`config.mk`:
```
export PLATFORM = ihp-sg13g2
export DESIGN_NAME = filter_gauss3x3
export DESIGN_NICKNAME = d
export VERILOG_FILES = /design/src/rtl/filter_pkg.sv /design/src/rtl/filter_vsum.sv /design/src/rtl/filter_gauss3x3.sv
export SDC_FILE = /design/constraint.sdc
export NUM_CORES = 1
export LEC_CHECK = 0
export BUFFER_PORTS_ARGS = -buffer_cell sg13g2_buf_2
export CELL_PAD_IN_SITES_DETAIL_PLACEMENT = 0
export CELL_PAD_IN_SITES_GLOBAL_PLACEMENT = 1
export CORE_ASPECT_RATIO = 1.25
export CORE_MARGIN = 25
export CORE_UTILIZATION = 35
export DETAILED_ROUTE_END_ITERATION = 10
export GPL_TIMING_DRIVEN = 0
export PLACE_DENSITY_LB_ADDON = 0.1
export SLEW_MARGIN = 20
export SYNTH_ARGS = -nofsm -noshare
export SYNTH_HDL_FRONTEND = slang
export SYNTH_SLANG_ARGS = --single-unit
```
`constraint.sdc`:
```
create_clock -name clk -period 2.5 [get_ports clk]
set_input_delay 0.375 -clock clk [delete_from_list [all_inputs] [get_ports clk]]
set_output_delay 0.375 -clock clk [all_outputs]
set_load 0.02 [all_outputs]
```
`src/rtl/filter_pkg.sv`:
```
// Shared constants for the luma 3x3 Gaussian filter: frame geometry,
// pipeline latency, kernel weights/rounding and line-memory bank offsets.
package filter_pkg;

  localparam int HAC        = 1920;
  localparam int VAC        = 1080;
  localparam int DATA_WIDTH = 8;
  localparam int ROW_W      = 11;

  localparam int FILTER_LAT = 4;

  // Kernel is separable 1-2-1; the centre tap is a left shift by one.
  localparam int W_CENTRE_SHIFT = 1;
  localparam int RND            = 8;
  localparam int SHIFT          = 4;

  localparam logic [1:0] BANK_BOT = 2'd1;
  localparam logic [1:0] BANK_MID = 2'd2;
  localparam logic [1:0] BANK_TOP = 2'd3;

endpackage

```
`src/rtl/filter_vsum.sv`:
```
// Selects the three most recent completed rows from the line memories,
// replicates the middle row at the top/bottom frame edges, and forms the 1-2-1 column sum.
module filter_vsum
  import filter_pkg::*;
#(
  parameter int DW       = filter_pkg::DATA_WIDTH,
  parameter int NB       = 4,
  parameter int VAC_ROWS = filter_pkg::VAC
) (
  input  logic [NB*DW-1:0] i_rdata,
  input  logic [1:0]       i_wr_bank,
  input  logic [ROW_W-1:0] i_row,
  output logic [DW+1:0]    o_vsum
);

  logic [1:0]    bot_bank;
  logic [1:0]    mid_bank;
  logic [1:0]    top_bank;
  logic [DW-1:0] top_px;
  logic [DW-1:0] mid_px;
  logic [DW-1:0] bot_px;

  // Two-bit subtraction gives the mod-4 wrap of the bank ring for free.
  assign bot_bank = i_wr_bank - BANK_BOT;
  assign mid_bank = i_wr_bank - BANK_MID;
  assign top_bank = i_wr_bank - BANK_TOP;

  always_comb begin
    mid_px = i_rdata[mid_bank*DW +: DW];
    top_px = i_rdata[top_bank*DW +: DW];
    bot_px = i_rdata[bot_bank*DW +: DW];
    if (i_row == '0) begin
      top_px = mid_px;
    end
    if (i_row == ROW_W'(VAC_ROWS - 1)) begin
      bot_px = mid_px;
    end
    o_vsum = {2'b00, top_px} + ({2'b00, mid_px} << W_CENTRE_SHIFT) + {2'b00, bot_px};
  end

endmodule

```
`src/rtl/filter_gauss3x3.sv`:
```
// Luma 3x3 Gaussian stage: column sum, 3-tap horizontal window with edge
// replication, rounding, and a matching 4-cycle delay on vs/hs/de.
module filter_gauss3x3
  import filter_pkg::*;
#(
  parameter int DATA_WIDTH = filter_pkg::DATA_WIDTH,
  parameter int NUM_BANK   = 4,
  parameter int HAC        = filter_pkg::HAC,
  parameter int VAC        = filter_pkg::VAC
) (
  input  logic                           clk,
  input  logic                           rstn,
  input  logic                           i_vs,
  input  logic                           i_hs,
  input  logic                           i_de,
  input  logic [1:0]                     i_wr_bank,
  input  logic [NUM_BANK*DATA_WIDTH-1:0] i_mem_y_rdata,
  output logic [DATA_WIDTH-1:0]          o_y,
  output logic                           o_vs,
  output logic                           o_hs,
  output logic                           o_de
);

  localparam int VW = DATA_WIDTH + 2;
  localparam int HW = DATA_WIDTH + 4;

  if (NUM_BANK != 4 || HAC < 1 || VAC < 1 || VAC > (1 << ROW_W)) begin : g_cfg_check
    $error("filter_gauss3x3: unsupported configuration");
  end

  logic                    armed_q, armed_d;
  logic                    de_eff;
  logic [FILTER_LAT-1:0]   de_q, de_d;
  logic [FILTER_LAT-1:0]   hs_q, hs_d;
  logic [FILTER_LAT-1:0]   vs_q, vs_d;
  logic [ROW_W-1:0]        row_q, row_d;
  logic [VW-1:0]           vsum_q, vsum_d;
  logic [VW-1:0]           v1_q, v1_d;
  logic [VW-1:0]           v2_q, v2_d;
  logic [VW-1:0]           left_col;
  logic [VW-1:0]           right_col;
  logic [HW-1:0]           hsum_q, hsum_d;
  logic [DATA_WIDTH-1:0]   y_q, y_d;

  filter_vsum #(
    .DW      (DATA_WIDTH),
    .NB      (NUM_BANK),
    .VAC_ROWS(VAC)
  ) u_vsum (
    .i_rdata  (i_mem_y_rdata),
    .i_wr_bank(i_wr_bank),
    .i_row    (row_q),
    .o_vsum   (vsum_d)
  );

  // After reset, a line already in progress is ignored until de has been seen low.
  // de_q[0..3] hold the enable aligned with vsum_q, v1_q (centre), hsum_q and y_q.
  always_comb begin
    armed_d = armed_q | ~i_de;
    de_eff  = i_de & armed_q;
    de_d    = {de_q[FILTER_LAT-2:0], de_eff};
    hs_d    = {hs_q[FILTER_LAT-2:0], i_hs};
    vs_d    = {vs_q[FILTER_LAT-2:0], i_vs};

    row_d = row_q;
    if (i_vs) begin
      row_d = '0;
    end else if (de_q[0] && !de_eff && row_q != ROW_W'(VAC - 1)) begin
      row_d = row_q + ROW_W'(1);
    end

    // vsum_q is the newest column (v0); v1_q is the centre, v2_q the left.
    v1_d = vsum_q;
    v2_d = v1_q;
    left_col  = (de_q[1] && !de_q[2]) ? v1_q : v2_q;
    right_col = (de_q[1] && !de_q[0]) ? v1_q : vsum_q;
    hsum_d = HW'(left_col) + (HW'(v1_q) << W_CENTRE_SHIFT) + HW'(right_col);

    y_d = '0;
    if (de_q[2]) begin
      y_d = DATA_WIDTH'((hsum_q + HW'(RND)) >> SHIFT);
    end
  end

  always_ff @(posedge clk or negedge rstn) begin
    if (!rstn) begin
      armed_q <= 1'b0;
      de_q    <= '0;
      hs_q    <= '0;
      vs_q    <= '0;
      row_q   <= '0;
      vsum_q  <= '0;
      v1_q    <= '0;
      v2_q    <= '0;
      hsum_q  <= '0;
      y_q     <= '0;
    end else begin
      armed_q <= armed_d;
      de_q    <= de_d;
      hs_q    <= hs_d;
      vs_q    <= vs_d;
      row_q   <= row_d;
      vsum_q  <= vsum_d;
      v1_q    <= v1_d;
      v2_q    <= v2_d;
      hsum_q  <= hsum_d;
      y_q     <= y_d;
    end
  end

  assign o_y  = y_q;
  assign o_de = de_q[FILTER_LAT-1];
  assign o_hs = hs_q[FILTER_LAT-1];
  assign o_vs = vs_q[FILTER_LAT-1];

endmodule
```
==> results.json, run 1 <==
{
  "crit_path_end_kind": "register",
  "fill_cells": 1700,
  "ant_nets": 0,
  "routed_via_density": 6.34,
  "cts_root_buffer": "buf_8",
  "clk_pin_slew_ps": 30,
  "holdPathStages": 1,
  "final_layout_size_suffix_gt1_share_pct": 16.8,
  "io_buffers": 47,
  "grt_start_max_net_pins": 17,
  "synth_ff_type": "dfrbpq_1",
  "drt_drc_violations_left": 0,
  "fin_skew_ps": 6.58,
  "netlist_instances": 670,
  "setup_slack_ps": -150,
  "utilization_pct": 44.7,
  "reg2reg_depth": 28,
  "timing.slew.headroom_pct": 87.9,
  "finalWirelength_um": 22900,
  "dr.pass1.iters": 5,
  "drv_fanout": 1,
  "gp_congestion": 0.521,
  "antennaDiodeCount": 0,
  "wl_per_cell_um": 26.2,
  "power_leakage_uw": 1.03,
  "drt_iter0_drc": 348,
  "clockBufferDepth": 2,
  "clk_latency_ps": 300,
  "fin_crit_ps": 2650,
  "grtUsageTotal_pct": 6.60,
  "final_cell_mix": "buf_1 (131), buf_2 (81), nor2_1 (66), dfrbpq_1 (65)",
  "grt_remaining_overflow": 0,
  "cts_sinks": 71,
  "htreeDepth": 4,
  "yosys_warnings": 1,
  "cp-start-kind": "register",
  "ir_drop_uv": 7560,
  "setup_violations": 5,
  "syn_avg_cell_area_um2": 14.6,
  "worst_pin_slew_ps": 304,
  "fp.dieW_um": 200,
  "maxCapViolations": 0,
  "crit_path_frequent_cell": "buf_1",
  "fmax_mhz": 377,
  "synth_seq_cells": 71,
  "ys_types": 35,
  "outcome": "finished with violations",
  "taps": 0,
  "num_io_pins": 50,
  "die_area_um2": 47300,
  "slowest_stage": "dfrbpq_2",
  "rsz0062_at_grt": "yes",
  "yosysSeqAreaShare_pct": 35.6,
  "vias": 5545,
  "whs_ps": 164,
  "final.period_utilization_pct": 106,
  "fp.coreArea_um2": 27600,
  "grt_pass1_wl_um": 35300,
  "maxSlewViolCount": 0,
  "worstPathArrival_ps": 2810,
  "die_h_um": 237,
  "path_max_fanout": 3,
  "power_density_nw_per_um2": 479,
  "violations": "fanout limit, setup timing",
  "critPathMaxStageDelay_ps": 190,
  "antenna_found_initial": 0,
  "tns_ps": -560,
  "post-dp-hpwl_um": 17700,
  "areaGrowthSynthToFinish_pct": 25.9,
  "hp-class": "input pin to register",
  "power_uw": 5890,
  "synthesis.area_um2": 9780,
  "grt_pass1_vias": 5359,
  "synth_nets": 709,
  "final_common_cell": "buf_1",
  "fp-row-count": 49,
  "start_util_pct": 35.5,
  "nets": 907,
  "hold_violations": 0,
  "numCtsBuffers": 17,
  "criticalPathCategory": "register to register",
  "cp.required_ps": 2660,
  "cts_tree": "done"
}
==> cells in the mapped netlist (2+ instances only) <==
| master | n | area [µm²] |
|---|---|---|
| mux4_1 | 12 | 457 |
| and3_1 | 3 | 38.1 |
| xnor2_1 | 49 | 711 |
| nor2b_1 | 12 | 109 |
| a21oi_1 | 51 | 463 |
| and2_1 | 16 | 145 |
| buf_2 | 9 | 81.6 |
| xor2_1 | 29 | 421 |
| nand4_1 | 8 | 87.1 |
| dfrbpq_1 | 71 | 3480 |
| a22oi_1 | 28 | 304 |
| nand3b_1 | 4 | 50.8 |
| nand2_1 | 44 | 319 |
| a221oi_1 | 16 | 232 |
| nor3_1 | 20 | 181 |
| nor4_1 | 3 | 32.7 |
| a21o_1 | 12 | 152 |
| nand3_1 | 44 | 399 |
| nor4_2 | 2 | 43.5 |
| nand2b_1 | 12 | 109 |
| or2_1 | 14 | 127 |
| mux2_1 | 13 | 236 |
| buf_1 | 40 | 290 |
| or3_1 | 4 | 50.8 |
| o21ai_1 | 49 | 445 |
| nor2_1 | 68 | 494 |
| a21oi_2 | 2 | 29.0 |
| and4_1 | 5 | 72.6 |
| buf_4 | 2 | 29.0 |
| inv_1 | 23 | 125 |
==> worst max-delay path, delay by kind of cell, from the launching register on <==
family / cells / cell delay (ps)
buffers and inverters: 19 / 1490
DFF: 1 / 190
xor gates and xnor gates: 1 / 120
AOI/OAI and AO/OA: 2 / 80
and+or+nand+nor: 6 / 630
==> metrics by stage <==
stage                     instance area [µm²]  cells  worst slack, ps
after global placement                  10200    717             -383
after CTS                               12100    859            0.812
after global routing                    12300    875             -328
after detailed placement                10600    765             -843
final                                   12300    875             -150
after floorplan                          9780    670             84.8
==> registers in the layout, summed over array words and instances (netlist names) <==
| register | count |
|---|---|
| de_q | 4 |
| vs_q | 4 |
| armed_q | 1 |
| o_y | 8 |
| v2_q | 10 |
| hs_q | 4 |
| row_q | 11 |
| hsum_q | 9 |
| v1_d | 10 |
| v1_q | 10 |
==> repair_timing <==
action / CTS / global route
setup buffers: 72 / 19
endpoints found under the setup margin: 8 / 8
hold buffers: 0 / 0
gates cloned: 0 / 0
pin swaps: 22 / 25
endpoints found under the hold margin: 0 / 0
resized for setup: 48 / 25
==> power by group <==
group / internal (µW) / total [µW] / switching [µW]
sequential: 2110 / 2280 / 171
combinational: 1090 / 2250 / 1150
clock: 967 / 1370 / 398
total: 4170 / 5890 / 1720
==> cell families (layout without fill, tap and decap cells) <==
logic type / count (synthesis) / count (layout) / synth area share (%)
AO/OA/AOI/OAI: 158 / 158 / 16.6
buffers and inverters: 74 / 279 / 5.38
multiplexers: 25 / 25 / 7.09
flip-flops: 71 / 71 / 35.6
XOR/XNOR: 78 / 78 / 11.6
AND/OR/NAND/NOR: 264 / 264 / 23.8
==> final timing paths <==
check / startpoint / end / slack (ps)
worst max-delay path: row_q[0]$_DFFE_PN0P_ / v1_d[2]$_DFF_PN0_ / -150
max in group asynchronous: rstn / hs_q[3]$_DFF_PN0_ / 1500
worst min-delay path: i_hs / hs_q[0]$_DFF_PN0_ / 160
min in group asynchronous: rstn / o_y[7]$_DFF_PN0_ / 430
worst max register to register: row_q[0]$_DFFE_PN0P_ / v1_d[2]$_DFF_PN0_ / -150
worst min register to register: vs_q[0]$_DFF_PN0_ / vs_q[1]$_DFF_PN0_ / 190
==> per-layer routing <==
| metal | part of all wire, % | vias to the layer above | wire length [µm] | GRT usage, % |
|---|---|---|---|---|
| Metal1 | - | 2834 | - | - |
| Metal2 | 57 | 2508 | 13100 | 18.2 |
| Metal3 | 38 | 201 | 8600 | 8.93 |
| Metal4 | 5.1 | 2 | 1160 | 0.379 |
| Metal5 | 0.017 | - | 4 | 0 |
==> layout make-up <==
class	count	area [µm²]	area share (%)
Clock buffer	17	749	6.09
Timing Repair Buffer	182	1610	13.1
Inverter	23	125	1.02
Multi-Input combinational cell	525	5870	47.7
Buffer	48	417	3.39
Clock inverter	9	49.0	0.398
Sequential cell	71	3490	28.3
(Power assumes the default switching activity.)
==> run 2: changes to the inputs <==
CELL_PAD_IN_SITES_DETAIL_PLACEMENT = 1   (was 0)
CORE_MARGIN = 17   (was 25)
==> run 2 against run 1 <==
  * The run still ends with fanout limit, setup timing unresolved
  * Cell count is 3.8% lower
  * Critical path depth is 9 lower
  * Non-clock buffer count is 33 lower
  * First-iteration DRC count is 14% lower
  * Combinational power is 2% lower
  * Die area is 14% lower
  * Via count is 3.1% lower
  * Sequential share of layout area is 0.73 points higher
  * Clock skew is 1.4 ps higher
  * Flip-flop and latch count stayed put
  * Total power is 0.71% lower
  * Design area is 2.5% lower
  * Critical endpoint is now v1_d[8]$_DFF_PN0_
==> results.json, run 2 (synthesis gave the netlist of run 1 again) <==
{
  "outcome": "finished with violations",
  "violations": "fanout limit, setup timing",
  "drt_drc_violations_left": 0,
  "grt_pass1_vias": 5538,
  "post-dp-hpwl_um": 18800,
  "startpoint": "row_q[7]$_DFFE_PN0P_",
  "fin_skew_ps": 7.95,
  "worstPathArrival_ps": 2770,
  "routed_via_density": 6.38,
  "crit_path_end_kind": "register",
  "drv_fanout": 1,
  "hp-class": "input pin to register",
  "criticalPathCategory": "register to register",
  "taps": 0,
  "htreeDepth": 4,
  "worst_pin_slew_ps": 329,
  "grt_start_max_net_pins": 17,
  "die_area_um2": 40500,
  "final_layout_size_suffix_gt1_share_pct": 17.2,
  "ctsHoldBuffers": 0,
  "fp.dieW_um": 184,
  "die_h_um": 221,
  "timing.rr.start": "row_q[7]$_DFFE_PN0P_",
  "antennaDiodeCount": 0,
  "final.period_utilization_pct": 104,
  "grt_pass1_wl_um": 37200,
  "clk_latency_ps": 300,
  "post-place-ws_ps": -776,
  "utilization_pct": 44.5,
  "fp.coreArea_um2": 27000,
  "ir_drop_uv": 4730,
  "final_common_cell": "buf_1",
  "maxCapViolations": 0,
  "instances_no_fill": 842,
  "cp-start-kind": "register",
  "clockBufferDepth": 2,
  "metal2Wirelength_um": 13600,
  "setup_slack_ps": -108,
  "hold_start": "i_hs",
  "clk_pin_slew_ps": 30,
  "gp_congestion": 0.543,
  "rsz0062_at_grt": "yes",
  "setup_violations": 4,
  "start_util_pct": 36.2,
  "path_max_fanout": 8,
  "numCtsBuffers": 17,
  "cts_sinks": 71,
  "nets": 874,
  "finalWirelength_um": 23600,
  "dp_cells": 764,
  "dr.pass1.iters": 4,
  "power_leakage_uw": 0.929,
  "power_density_nw_per_um2": 487,
  "fmax_mhz": 383,
  "num_io_pins": 50,
  "fin_crit_ps": 2610,
  "timing.slew.headroom_pct": 86.9,
  "areaGrowthSynthToFinish_pct": 22.8,
  "vias": 5372,
  "fp-row-count": 48,
  "cp.required_ps": 2670,
  "final_cell_mix": "buf_1 (102), buf_2 (82), nor2_1 (66), dfrbpq_1 (64)",
  "hold_violations": 0,
  "antenna_found_initial": 0,
  "wl_per_cell_um": 28.0,
  "io_buffers": 47,
  "grt_remaining_overflow": 0,
  "cts_root_buffer": "buf_8",
  "wl_metal4_um": 1480,
  "drt_iter0_drc": 298,
  "route.metal3.wl_um": 8510,
  "fill_cells": 1929,
  "largest_register_ffs": 11,
  "maxSlewViolCount": 0,
  "top_register": "row_q",
  "ant_nets": 0,
  "cts_tree": "done",
  "grtUsageTotal_pct": 7.91
}
## run 2: timing repair
item / in CTS / in global routing
endpoints found under the setup margin: 8 / 10
gates resized for setup: 47 / 27
pin swaps: 27 / 25
setup buffers: 30 / 23
hold endpoints to repair: 0 / 0
## run 2: worst paths after layout
check / to / slack, ps / cells after the start
max in group asynchronous: v1_d[5]$_DFF_PN0_ / 1320 / 5
max: v1_d[8]$_DFF_PN0_ / -110 / 19
min in group asynchronous: o_y[6]$_DFF_PN0_ / 580 / 3
min: hs_q[0]$_DFF_PN0_ / 170 / 1
max reg2reg: v1_d[8]$_DFF_PN0_ / -110 / 19
min reg2reg: vs_q[1]$_DFF_PN0_ / 190 / 0
## run 2: metal layers
metal,global-route usage [%],vias up,share of wire (%)
Metal5,0,-,0
Metal4,0.387,0,6.3
Metal3,10.2,121,36
Metal2,22.6,2489,58
Metal1,-,2762,-
## run 2: where the power goes
part / switching [µW] / internal (µW) / total [µW]
clock network: 402 / 967 / 1370
registers: 177 / 2110 / 2290
logic: 1160 / 1040 / 2200
total: 1730 / 4120 / 5850
## run 2: cell type report
cell class	count	area [µm²]	area share [%]
Clock inverter	9	49.0	0.408
Sequential cell	71	3490	29.1
Clock buffer	17	749	6.24
Timing Repair Buffer	147	1300	10.8
Inverter	23	125	1.04
Buffer	50	425	3.54
Multi-Input combinational cell	525	5870	48.9
## run 2: critical path: stages (launching register included)
cell and delay [ps]:
dfrbpq_2 190, nor4_2 140, buf_2 130, nand4_1 160
buf_4 120, buf_2 120, nand3_1 60, nand4_1 100
buf_2 120, buf_2 80, nor3_2 120, a221oi_1 130
or3_1 180, a221oi_1 180, nor2b_2 160, and2_2 110
a22oi_1 70, buf_2 120, a21oi_2 70, xnor2_1 100
## run 2: metrics by stage
step	TNS [ps]	power, µW	cell area (µm²)	hold WS, ps
floorplan	0	3880	9780	184
global placement	-1280	4250	10200	184
detailed placement	-3930	4390	10500	185
CTS	-160	5830	11700	146
global route	-1290	6220	12000	134
finish	-326	5850	12000	165
==> run 3: changes to the inputs <==
CTS_BUF_LIST = sg13g2_buf_8   (was default)
==> run 3 against run 2 <==
  * The run still ends with fanout limit, setup timing unresolved
  * Routed wire length is 0.79% higher
  * Register-to-register slack lost 20 ps
  * Clock skew decreased by 0.70 ps
  * Sequential power hardly changed
  * Highest routed layer unchanged
  * Hold slack improved by 25 ps
  * Sequential share of layout area increased by 0.34 points
  * Total power fell by 8.7%
==> results.json, run 3 (synthesis gave the netlist of run 1 again) <==
{
  "antenna_found_initial": 0,
  "grt_pass1_wl_um": 37500,
  "route.metal3.wl_um": 8600,
  "setup_violations": 4,
  "maxSlewViolCount": 0,
  "power_leakage_uw": 0.931,
  "taps": 0,
  "maxCapViolations": 0,
  "nets": 885,
  "cts_tree": "done",
  "final.period_utilization_pct": 105,
  "fp.dieW_um": 184,
  "outcome": "finished with violations",
  "clk_pin_slew_ps": 30,
  "cp.buffers_inverters": 6,
  "wl_per_cell_um": 27.8,
  "power_density_nw_per_um2": 450,
  "die_h_um": 221,
  "gp_congestion": 0.543,
  "worstPathArrival_ps": 2730,
  "largest_register_ffs": 11,
  "grtUsageTotal_pct": 7.96,
  "metal2Wirelength_um": 13700,
  "crit_chain": "nor4_2 > buf_2 > nand4_1 > buf_4 > buf_8 > nand3_1 > nand4_1 > buf_2 > o21ai_1 > a221oi_1 > buf_1 > or3_1 > a221oi_1 > nor2b_2 > and2_2 > a22oi_1 > buf_4 > a21oi_2 > xnor2_1",
  "slowest_stage": "dfrbpq_2",
  "num_io_pins": 50,
  "htreeDepth": 4,
  "clk_latency_ps": 230,
  "grt_pass1_vias": 5620,
  "finalWirelength_um": 23800,
  "tns_ps": -350,
  "io_buffers": 47,
  "final_cell_mix": "buf_1 (110), buf_2 (75), nor2_1 (65), dfrbpq_1 (64)",
  "cp.required_ps": 2600,
  "numCtsBuffers": 17,
  "start_util_pct": 36.2,
  "violations": "fanout limit, setup timing",
  "critPathMaxStageDelay_ps": 190,
  "cts_sinks": 71,
  "hp-class": "register to register",
  "antennaDiodeCount": 0,
  "crit_path_end_kind": "register",
  "top_register": "row_q",
  "fin_crit_ps": 2630,
  "fp-row-count": 48,
  "criticalPathCategory": "register to register",
  "timing.slew.headroom_pct": 87.9,
  "rsz0062_at_grt": "yes",
  "final_common_cell": "buf_1",
  "vias": 5429,
  "drt_drc_violations_left": 0,
  "worst_pin_slew_ps": 302,
  "ir_drop_uv": 6220,
  "wl_metal4_um": 1440,
  "ctsHoldBuffers": 0,
  "drt_iter0_drc": 365,
  "grt_start_max_net_pins": 17,
  "cp-start-kind": "register",
  "post-dp-hpwl_um": 18800,
  "setup_slack_ps": -130,
  "final_layout_size_suffix_gt1_share_pct": 17.7,
  "dr.pass1.iters": 4,
  "ant_nets": 0,
  "whs_ps": 190,
  "die_area_um2": 40500,
  "drv_fanout": 1,
  "routed_via_density": 6.36,
  "hold_violations": 0,
  "clockBufferDepth": 2,
  "fp.coreArea_um2": 27000,
  "areaGrowthSynthToFinish_pct": 21.4,
  "fmax_mhz": 380,
  "cts_root_buffer": "buf_8",
  "fin_skew_ps": 7.25,
  "path_max_fanout": 8,
  "grt_remaining_overflow": 0,
  "critPathTopFamily": "simple AND/OR/NAND/NOR gates"
}
## run 3: changes by cell type in the layout (fill, tap and decap cells not counted), sizes merged
cell | before | now
buf | 214 | 225
## run 3: cell type report
class                      instances  area [µm²]
sequential                        71        3490
timing repair buffer             160        1480
buffer                            48         445
multi-input combinational        525        5880
clock buffer                      17         401
fill                            1942       15100
clock inverter                     9        49.0
inverter                          23         125
## run 3: per-stage QoR
step	area [µm²]	cells	worst slack [ps]	utilization (%)	power (µW)
final	11900	853	-130	44.0	5350
after global routing	11900	853	-335	44.0	5710
after CTS	11600	836	-39.0	42.8	5300
after detailed placement	10500	764	-776	39.1	4390
after global placement	10200	717	-359	37.8	4250
after floorplan	9780	670	84.8	-	3880
## run 3: worst reg2reg max path: cells and delay by family, from the launching register on
family | cells | stage delay (ps)
buffers and inverters | 6 | 680
DFF | 1 | 190
xor gates and xnor gates | 1 | 100
and+or+nand+nor | 7 | 890
AOI/OAI and AO/OA | 5 | 630
## run 3: where the power goes
| part | total [µW] | switching [µW] | internal [µW] |
|---|---|---|---|
| combinational | 2230 | 1170 | 1060 |
| sequential | 2290 | 179 | 2110 |
| clock | 830 | 324 | 505 |
| total | 5350 | 1670 | 3680 |
## run 3: routing by layer
metal   GRT usage [%]  vias to the layer above  share of wire [%]
Metal5              0                        -                  0
Metal2           22.5                     2519                 58
Metal4          0.553                        0                6.1
Metal1              -                     2783                  -
Metal3           10.2                      127                 36
## run 3: path summary, 6_finish.rpt
path	to	startpoint	cells past startpoint	slack [ps]
worst min register to register	vs_q[1]$_DFF_PN0_	vs_q[0]$_DFF_PN0_	0	190
worst max register to register	v1_d[8]$_DFF_PN0_	row_q[8]$_DFFE_PN0P_	19	-130
max in group asynchronous	v1_d[5]$_DFF_PN0_	rstn	5	1260
worst min-delay path	vs_q[1]$_DFF_PN0_	vs_q[0]$_DFF_PN0_	0	190
min in group asynchronous	o_y[6]$_DFF_PN0_	rstn	3	660
worst max-delay path	v1_d[8]$_DFF_PN0_	row_q[8]$_DFFE_PN0P_	19	-130
## run 3: what timing repair did
item,in CTS,in global routing
setup buffers,49,22
resized for setup,55,36
pin swaps,32,27
setup endpoints to repair,8,12
